$ cat config.mk
export PLATFORM = asap7
export DESIGN_NAME = input_unit
export DESIGN_NICKNAME = d
export VERILOG_FILES = /design/src/rtl/input_unit_pkg.sv /design/src/rtl/fifo_sync.sv /design/src/rtl/input_unit.sv
export SDC_FILE = /design/constraint.sdc
export NUM_CORES = 1
export LEC_CHECK = 0
export BUFFER_PORTS_ARGS = -buffer_cell BUFx2_ASAP7_75t_R
export CAP_MARGIN = 0
export CORE_MARGIN = 1
export CORE_UTILIZATION = 64
export CORNER = TC
export CTS_CLUSTER_DIAMETER = 15
export CTS_CLUSTER_SIZE = 40
export DETAILED_ROUTE_END_ITERATION = 16
export GPL_ROUTABILITY_DRIVEN = 0
export PLACE_DENSITY = 0.87
export SLEW_MARGIN = 20
export SYNTH_ARGS = -nofsm -noshare
export SYNTH_HDL_FRONTEND = slang
export SYNTH_SLANG_ARGS = --single-unit
$ cat constraint.sdc
# times in ps, capacitances in fF
create_clock -name clk -period 930 [get_ports clk]
set_clock_uncertainty 15 [all_clocks]
set_input_delay 186 -clock clk [delete_from_list [all_inputs] [get_ports clk]]
set_output_delay 186 -clock clk [all_outputs]
set_load 2 [all_outputs]
$ cat src/rtl/input_unit_pkg.sv
// Shared router constants and flit type used by the input unit and its FIFO.
package input_unit_pkg;

  localparam int unsigned ROUTER_M      = 5;
  localparam int unsigned ROUTER_DEST_W = 3;
  localparam int unsigned FLIT_W        = 32;

  typedef logic [FLIT_W-1:0] flit_t;

endpackage

$ cat src/rtl/fifo_sync.sv
// Synchronous FIFO: storage, wrapping pointers and occupancy count with clock enable.
module fifo_sync #(
  parameter int unsigned DEPTH = 4,
  parameter int unsigned WIDTH = 37
) (
  input  logic                           clk,
  input  logic                           reset_n,
  input  logic                           ce,
  input  logic                           wr_en,
  input  logic [WIDTH-1:0]               wr_data,
  input  logic                           rd_en,
  output logic [WIDTH-1:0]               rd_data,
  output logic                           full,
  output logic                           empty,
  output logic [$clog2(DEPTH+1)-1:0]     count
);

  localparam int unsigned PTR_W = $clog2(DEPTH);
  localparam int unsigned CNT_W = $clog2(DEPTH+1);

  logic [WIDTH-1:0] mem [DEPTH];
  logic [PTR_W-1:0] wr_ptr;
  logic [PTR_W-1:0] rd_ptr;
  logic             wr_fire;
  logic             rd_fire;

  // Full is taken from the registered count, so a same-cycle pop never frees a slot.
  assign full    = (count == CNT_W'(DEPTH));
  assign empty   = (count == '0);
  assign wr_fire = ce && wr_en && !full;
  assign rd_fire = ce && rd_en && !empty;

  always_ff @(posedge clk or negedge reset_n) begin
    if (!reset_n) begin
      wr_ptr <= '0;
      rd_ptr <= '0;
      count  <= '0;
    end else begin
      if (wr_fire) wr_ptr <= wr_ptr + PTR_W'(1);
      if (rd_fire) rd_ptr <= rd_ptr + PTR_W'(1);
      if (wr_fire && !rd_fire)      count <= count + CNT_W'(1);
      else if (rd_fire && !wr_fire) count <= count - CNT_W'(1);
    end
  end

  always_ff @(posedge clk) begin
    if (wr_fire) mem[wr_ptr] <= wr_data;
  end

  assign rd_data = mem[rd_ptr];

endmodule

$ cat src/rtl/input_unit.sv
// Router input port: buffers flits with their decoded one-hot request and drops unroutable ones.
module input_unit
  import input_unit_pkg::*;
#(
  parameter int unsigned M      = ROUTER_M,
  parameter int unsigned DEPTH  = 4,
  parameter int unsigned DATA_W = FLIT_W,
  parameter int unsigned DEST_W = ROUTER_DEST_W
) (
  input  logic                       clk,
  input  logic                       reset_n,
  input  logic                       ce,
  input  logic                       i_valid,
  input  logic [DATA_W-1:0]          i_data,
  output logic                       o_en,
  output logic [0:M-1]               o_output_req,
  output logic [DATA_W-1:0]          o_data,
  input  logic                       i_grant,
  output logic                       o_drop,
  output logic [$clog2(DEPTH+1)-1:0] o_count
);

  logic [DEST_W-1:0]     dest;
  logic                  dest_ok;
  logic                  accept;
  logic                  drop_d;
  logic                  full;
  logic                  empty;
  logic [0:M-1]          req_dec;
  logic [0:M-1]          head_req;
  logic [M+DATA_W-1:0]   wr_word;
  logic [M+DATA_W-1:0]   rd_word;

  assign dest    = i_data[DEST_W-1:0];
  assign dest_ok = (32'(dest) < M);
  assign accept  = ce && i_valid && o_en;
  assign drop_d  = accept && !dest_ok;

  always_comb begin
    req_dec = '0;
    for (int unsigned j = 0; j < M; j++) begin
      req_dec[j] = (32'(dest) == j);
    end
  end

  assign wr_word = {req_dec, i_data};

  fifo_sync #(
    .DEPTH (DEPTH),
    .WIDTH (M + DATA_W)
  ) u_fifo (
    .clk     (clk),
    .reset_n (reset_n),
    .ce      (ce),
    .wr_en   (accept && dest_ok),
    .wr_data (wr_word),
    .rd_en   (i_grant),
    .rd_data (rd_word),
    .full    (full),
    .empty   (empty),
    .count   (o_count)
  );

  assign o_en         = !full;
  assign head_req     = rd_word[DATA_W +: M];
  assign o_output_req = empty ? '0 : head_req;
  assign o_data       = rd_word[DATA_W-1:0];

  // drop_d already includes ce, so the pulse self-clears even while ce is low.
  always_ff @(posedge clk or negedge reset_n) begin
    if (!reset_n) o_drop <= 1'b0;
    else          o_drop <= drop_d;
  end

endmodule

==> results list, run 1 <==
- Antenna Cells: 0
* First-pass GRT wire length: 3.33 mm
- Cell leakage power: 99.1 nW
- DRT Pass-1 Iters: 4
- Walking the worst path, the cells encountered are BUFx6f, NAND2x1, OA211x2, OA21x2, BUFx2.
- Counting along the longest clock path gives a buffer depth of 2.
* Vias per Instance: 7.40
* Final nets: 974
* Setup tns final: 0 ps
* Half-perimeter wire length of the detailed placement result: 1.18 mm
- I/O pin count: 79
- The largest individual stage delay along the critical path comes from the cell DFFASRHQNx1_ASAP7_75t_R.
- Starting DRT DRC Count: 225
- Setup repair after global routing missed its margin: false
* FF+latch count, synth: 156
* Number of design rule violations left after detail routing: 0
* Signal arrival time at the worst endpoint: 381 ps
- In the finished design, the share of the clock period the worst path needs comes to 62.6%.
- Subtracting the final worst setup slack from the clock period gives 582 ps.
- Of the cells placed in the final design, the portion with a size suffix greater than 1 is 27.6%.
- Once the floorplan was initialized, standard cells occupied 64.9% of the core.
- Detailed-route via count: 7734
* All-layer global routing usage: 11.1%
- For this design the ratio of total power to cell area is 9420 nW/µm².
* Post-CTS setup buffers: 0
- Synthesis-to-finish area growth: 7.90%
- During placement, the flow inserted port buffers numbering 78.
* Clock network latency to the later pin of the worst-skew pair: 84 ps
* GR Overflow Total: 0
* Synthesized area divided by synthesized cell count: 0.122 µm²
* Post-detailed-route count of antenna-violating nets: 0
* Maximum number of pins on one net before global-route repair: 121
- Cts bufs inserted: 17
- The number of buffers and inverters on the critical path is 2.
- Clk sinks: 156
- Number of setup violations in the final report: 0
* Total power consumption of the routed design: 1.11 mW
- Measured along the y axis, the die boundary spans 15.1 µm.
- Max Clk Rate: 1720 MHz
- Of the synthesized area, sequential elements account for 42.2%.
- Element type at the critical path end: output port
- Clock slew seen by the registers of the worst setup and hold paths: 15 ps
- Fin. Hold Viols: 0
* Number of cells upsized or downsized after cts: 0
- Total of warnings raised by yosys: 1
- TritonCTS clock tree: done
- Dividing the detail-routed wire length by the instance count gives 1.95 µm.
* Worst hold path class: flop to flop
* Row cnt: 48
- Slowest cell delay on critical path: 66 ps
- CTS root buffer: BUFx4_ASAP7_75t_R
- Max Cap Viol: 0
- Slew of the pin with the lowest slew margin: 232 ps
- Wires add up to 2.04 mm.
- Syn Inst Count: 894
- The H-tree was split into 4 levels.
* Max Transition Viols Final: 0
* Die boundary width: 15.1 µm
- Synthesis instantiated 31 different standard cells from the library.
- The worst setup path is launched from a flop.
- Netlist Area Pre-Place: 109 µm²
* Result of the run: complete, no violations
- The via count of the first global-routing pass was 7175.
- Hold repair after CTS inserted 0 buffers.
- The die covers 227 µm².
- Leaving out fill and tap cells, the most frequent cells in the layout are 148 x AND3x1_ASAP7_75t_R, 148 x DFFHQNx1_ASAP7_75t_R, 145 x INVx1_ASAP7_75t_R.
- Max VDD drop: 3.02 mV
- Worst Path Max Fanout: 96
* Worst rel slew slack: 27.6%
* Area inside the core boundary: 169 µm²
* Critical Path RT: 729 ps
* Type of the worst setup path: flop to output port
* Top cell family by delay on the critical path: buffers and inverters
-- metrics by stage --
| stage | utilization (%) | std cells | hold slack (ps) | instance area [µm²] | setup WS [ps] |
|---|---|---|---|---|---|
| 6_report | 70.0 | 1045 | 37.6 | 118 | 348 |
| 5_1_grt | 70.0 | 1045 | 39.1 | 118 | 342 |
| 4_1_cts | 70.0 | 1045 | 38.2 | 118 | 357 |
| 3_5_place_dp | 66.6 | 1013 | 38.2 | 112 | 334 |
| 3_3_place_gp | 66.6 | 1013 | 37.6 | 112 | 336 |
| 2_1_floorplan | - | 901 | 36.5 | 110 | 419 |
-- synth_stat cells --
| library cell | n | area (µm²) |
|---|---|---|
| XNOR2x1_ASAP7_75t_R | 2 | 0.350 |
| FAx1_ASAP7_75t_R | 1 | 0.204 |
| AO21x2_ASAP7_75t_R | 82 | 8.37 |
| DFFASRHQNx1_ASAP7_75t_R | 8 | 3.03 |
| AO221x1_ASAP7_75t_R | 1 | 0.146 |
| BUFx2_ASAP7_75t_R | 39 | 2.84 |
| AOI21x1_ASAP7_75t_R | 22 | 2.57 |
| OR2x2_ASAP7_75t_R | 1 | 0.0875 |
| BUFx4f_ASAP7_75t_R | 2 | 0.233 |
| BUFx12f_ASAP7_75t_R | 1 | 0.262 |
| BUFx3_ASAP7_75t_R | 7 | 0.612 |
| NAND2x2_ASAP7_75t_R | 4 | 0.583 |
| NAND3x1_ASAP7_75t_R | 2 | 0.321 |
| AND4x1_ASAP7_75t_R | 2 | 0.204 |
| AO21x1_ASAP7_75t_R | 111 | 9.71 |
| AND2x2_ASAP7_75t_R | 8 | 0.700 |
| INVx1_ASAP7_75t_R | 145 | 6.34 |
| AO22x1_ASAP7_75t_R | 1 | 0.131 |
| OAI21x1_ASAP7_75t_R | 1 | 0.117 |
| OA211x2_ASAP7_75t_R | 43 | 5.02 |
| DFFHQNx1_ASAP7_75t_R | 148 | 43.2 |
| OR3x1_ASAP7_75t_R | 4 | 0.350 |
| AND3x1_ASAP7_75t_R | 148 | 12.9 |
| NAND2x1_ASAP7_75t_R | 46 | 4.02 |
| OA21x2_ASAP7_75t_R | 7 | 0.714 |
| AOI22x1_ASAP7_75t_R | 1 | 0.146 |
| AOI221x1_ASAP7_75t_R | 1 | 0.204 |
| NOR2x1_ASAP7_75t_R | 35 | 3.06 |
| XNOR2x2_ASAP7_75t_R | 2 | 0.321 |
| TIEHIx1_ASAP7_75t_R | 1 | 0.0437 |
| BUFx6f_ASAP7_75t_R | 18 | 2.62 |
-- path summary, 6_finish.rpt --
check                                  startpoint                end  slack, ps  depth (start not counted)
worst max-delay path             u_fifo.rd_ptr[0]    o_output_req[4]        348                          5
worst min-delay path            u_fifo.mem[3][35]  u_fifo.mem[3][35]         38                          1
worst max register to register    u_fifo.count[0]  u_fifo.mem[1][23]        421                          5
worst min register to register  u_fifo.mem[3][35]  u_fifo.mem[3][35]         38                          1
max in group asynchronous                 reset_n   u_fifo.rd_ptr[0]        797                          1
min in group asynchronous                 reset_n             o_drop         83                          1
-- power breakdown --
group | switching, mW | total, mW | internal [mW] | leakage [nW]
Clock | 0.0776 | 0.199 | 0.121 | 8.48
Combinational | 0.249 | 0.490 | 0.241 | 55.4
Sequential | 0.0548 | 0.424 | 0.369 | 35.2
-- layout make-up --
cell class | instances | area (µm²)
multi-input cells | 525 | 50.3
inverters | 145 | 6.34
flip-flops and latches | 156 | 46.2
fillers | 893 | 50.6
clock inverters | 5 | 0.423
tie cells | 8 | 0.350
well taps | 96 | 2.80
repair buffers | 83 | 6.30
clock buffers | 27 | 5.39
-- per-layer routing --
metal / GRT usage (%) / wire length, µm / part of all wire (%) / vias up
M1: - / - / - / 3027
M2: 25.8 / 754 / 37 / 4089
M3: 22.4 / 988 / 48 / 559
M4: 2.92 / 243 / 12 / 59
M5: 2.93 / 55 / 2.7 / 0
M6: 0 / 0 / 0 / 0
M7: 0 / 0 / 0 / -
-- state kept, by name, summed over array words and instances, names as in the netlist --
signal         count
o_drop             1
u_fifo.wr_ptr      2
u_fifo.count       3
u_fifo.mem       148
u_fifo.rd_ptr      2
-- logic make-up (layout without fill, tap and decap cells) --
| logic type | Yosys count | count (layout) | share of synthesized area (%) |
|---|---|---|---|
| buffers and inverters | 212 | 260 | 11.8 |
| flip-flops | 156 | 156 | 42.2 |
| AND/OR/NAND/NOR | 250 | 250 | 20.4 |
| XOR/XNOR | 4 | 4 | 0.613 |
| adder cells (fa/ha/maj) | 1 | 1 | 0.187 |
| AO/OA/AOI/OAI | 270 | 270 | 24.8 |
| other | 1 | 8 | 0.0400 |
(Power assumes the default switching activity.)
==> inputs of run 2 (changes only) <==
ABC_AREA = 1   (was default)
CORE_UTILIZATION = 59   (was 64)
PLACE_DENSITY = 0.81   (was 0.87)
clock period = 605 ps   (was 930 ps; I/O delays follow)
==> run 2 against run 1 <==
  * Global-route usage fell by 0.95 points
  * Sequential share of layout area rose by 1.8 points
  * Design area fell by 4.4%
  * Largest power group unchanged
==> results list, run 2 <==
- Hold repair after CTS inserted 0 buffers.
- Entering global routing, the biggest net connects 76 pins.
- Total power consumption of the routed design: 1.83 mW
- Post-Route Hold Slack: 18.2 ps
* Dominant cell type by area after synthesis: DFFHQNx1_ASAP7_75t_R
- Length in cells of the worst reg-to-reg path: 7
- The detail route stage leaves a number of antenna-violating nets equal to 0.
- Routed length on M4: 183 µm
- Dividing the detail-routed wire length by the instance count gives 2.03 µm.
* Biggest area contributors in the synthesized netlist: DFFHQNx1_ASAP7_75t_R 42%, NAND2x1_ASAP7_75t_R 15%, AO21x1_ASAP7_75t_R 14%, OA21x2_ASAP7_75t_R 13%, DFFASRHQNx1_ASAP7_75t_R 3.0%
- Number of flip-flops under the largest register name: 148
- The initial utilization of the core area, before any placement, comes to 60.1%.
- The worst hold path belongs to the class input port to async pin.
* Worst Setup Start Kind: flop
* Worst rel slew slack: 22.8%
- The number of pins exceeding their max-slew limit in the final report was 0.
- First-pass GRT wire length: 3.04 mm
* Die area: 229 µm²
- Share of final-layout standard cells stronger than drive strength 1: 33.5%
- Traced cell by cell, the critical path runs through BUFx3, AO21x1, AO21x1, AOI21x1, BUFx2.
* Type of the worst setup path: flop to output port
- Area share of the largest cell type after synthesis: 42.4%
- Max Cap Viol: 0
* Sequential-to-total area share from yosys stat: 45.4%
- For this design the ratio of total power to cell area is 16200 nW/µm².
- Commonest non-fill, non-tap cell in the layout: NAND2x1_ASAP7_75t_R
* Slew of the pin with the lowest slew margin: 247 ps
* Number of cells upsized or downsized after cts: 0
- In this run the worst path has a maximum fanout of 75.
- Wire segments on M3 add up to 915 µm in the final route.
* I/O pin count: 79
* Number of setup violations in the final report: 0
- The floorplan step set the die height to 15.1 µm.
* Slowest cell on the critical path: DFFASRHQNx1_ASAP7_75t_R
* Fin. Hold Viols: 0
* Via count of the first global-routing pass: 6555
- Critical Path RT: 469 ps
- Netlist Area Pre-Place: 102 µm²
- Max VDD drop: 4.12 mV
- The cell count after synthesis came out at 752.
- Wire length the detailed router placed on M2: 718 µm
- Clock-pin slew was measured on the worst setup and hold paths at 16 ps.
* Final Non-Filler Cells: 924
- DRT Pass-1 Iters: 5
- Total of warnings raised by yosys: 1
- Sum of routed wire length over all layers: 1.87 mm
- Period utilisation layout: 85.3%
- Clock network latency to the later pin of the worst-skew pair: 83 ps
- Buffers placed on the I/O ports in this run total 78.
- Most common cell in the netlist: NAND2x1_ASAP7_75t_R
- Async S/R FF share, synth: 5.13%
- Half-perimeter wire length of the detailed placement result: 1.21 mm
- In this run the deepest clock path goes through 2 buffers.
- The library cells used most frequently in the layout, excluding fill and tap cells, are 170 x NAND2x1_ASAP7_75t_R, 165 x AO21x1_ASAP7_75t_R, 148 x DFFHQNx1_ASAP7_75t_R.
- The cell sitting at the root of the clock tree is a BUFx4_ASAP7_75t_R.
- All-layer global routing usage: 10.2%
* WP depth: 5
* Synthesis-to-finish area growth: 10.9%
- Once the clock tree was built, the setup fixing pass inserted 0 buffers.
* Result of the run: complete, no violations
- After floorplanning, the core was sized to cover 169 µm².
- The initialized floorplan defines 48 standard-cell rows.
- On the worst path, the slowest cell contributes a delay of 64 ps.
* FF+latch count, synth: 156
- Sum of buffers and inverters on the critical path: 2
- Final worst path period need: 516 ps
- The worst path meets setup with 89.0 ps of slack.
* Synth unique cells: 22
- Biggest registers after layout: u_fifo.mem: 148 flops, u_fifo.count: 3 flops
- For this run, the top clock speed supported by timing is 1940 MHz.
* Die boundary width: 15.1 µm
- Worst setup timing slack at the placement stage: 162 ps
- Clock tree synthesis inserted a total of 17 buffers.
* Element type at the critical path end: output port
* Starting DRT DRC Count: 127
* Detailed-route via count: 6782
* Antenna Cells: 0
- The H-tree was split into 4 levels.
* GR Overflow Total: 0
* Signal arrival time at the worst endpoint: 380 ps
- Commonest cells in the synthesized netlist: 170 x NAND2x1_ASAP7_75t_R, 165 x AO21x1_ASAP7_75t_R, 148 x DFFHQNx1_ASAP7_75t_R, 133 x OA21x2_ASAP7_75t_R, 26 x BUFx2_ASAP7_75t_R
- After the last flow step, the layout net total stands at 853.
* Setup repair after global routing missed its margin: false
- After synthesis, the mean cell area works out to 0.135 µm².
- Vias per Instance: 7.34
- TritonCTS built the clock tree.
- Cell count after placement: 892
* Most instantiated flip-flop cell in the synthesis netlist: DFFHQNx1_ASAP7_75t_R
- Cell leakage power: 91.8 nW
- Worst path most repeated cell: AO21x1_ASAP7_75t_R
- Number of design rule violations left after detail routing: 0
- Clk sinks: 156
* Setup tns final: 0 ps
* Top register by number of flip-flops: u_fifo.mem
* Top cell family by delay on the critical path: compound AO/OA/AOI/OAI gates
[run 2: metal layers]
metal	global-route usage, %	vias up	part of all wire, %
M5	3.03	0	3.0
M4	3.01	65	9.8
M7	0	-	0
M3	20.5	386	49
M1	-	2643	-
M6	0	0	0
M2	23.0	3688	38
[run 2: power breakdown]
part	total [mW]	internal, mW	switching, mW
Sequential	0.706	0.595	0.111
Clock	0.293	0.176	0.117
Combinational	0.833	0.452	0.382
Total	1.83	1.22	0.610
[run 2: layout make-up]
cell class,count,area [µm²]
Fill cell,852,56.5
Multi-Input combinational cell,525,49.7
Sequential cell,156,46.2
Timing Repair Buffer,92,7.55
Clock buffer,25,5.03
Tap cell,96,2.80
Inverter,15,0.729
Clock inverter,7,0.539
Tie cell,8,0.350
[run 2: cell families (layout without fill, tap and decap cells)]
kind of cell | Yosys count | count (layout) | share of synthesized area [%]
DFF | 156 | 156 | 45.4
and+or+nand+nor | 193 | 193 | 17.1
adders and majority gates | 1 | 1 | 0.200
other | 1 | 8 | 0.0430
xor gates and xnor gates | 5 | 5 | 0.788
AOI/OAI and AO/OA | 326 | 326 | 30.7
buffers and inverters | 70 | 139 | 5.77
[run 2: path summary, 6_finish.rpt]
kind / startpoint / to / slack (ps)
max: u_fifo.rd_ptr[1] / o_output_req[4] / 89
min: reset_n / o_drop / 18
max reg2reg: u_fifo.count[0] / u_fifo.mem[2][15] / 201
min reg2reg: u_fifo.mem[0][35] / u_fifo.mem[0][35] / 48
max in group asynchronous: reset_n / u_fifo.wr_ptr[0] / 537
min in group clk: u_fifo.mem[0][35] / u_fifo.mem[0][35] / 48
[run 2: stage by stage]
stage,instance area (µm²),util [%]
floorplan,102,-
global placement,107,63.0
detailed placement,107,63.4
CTS,113,66.7
global route,113,66.7
finish,113,66.7
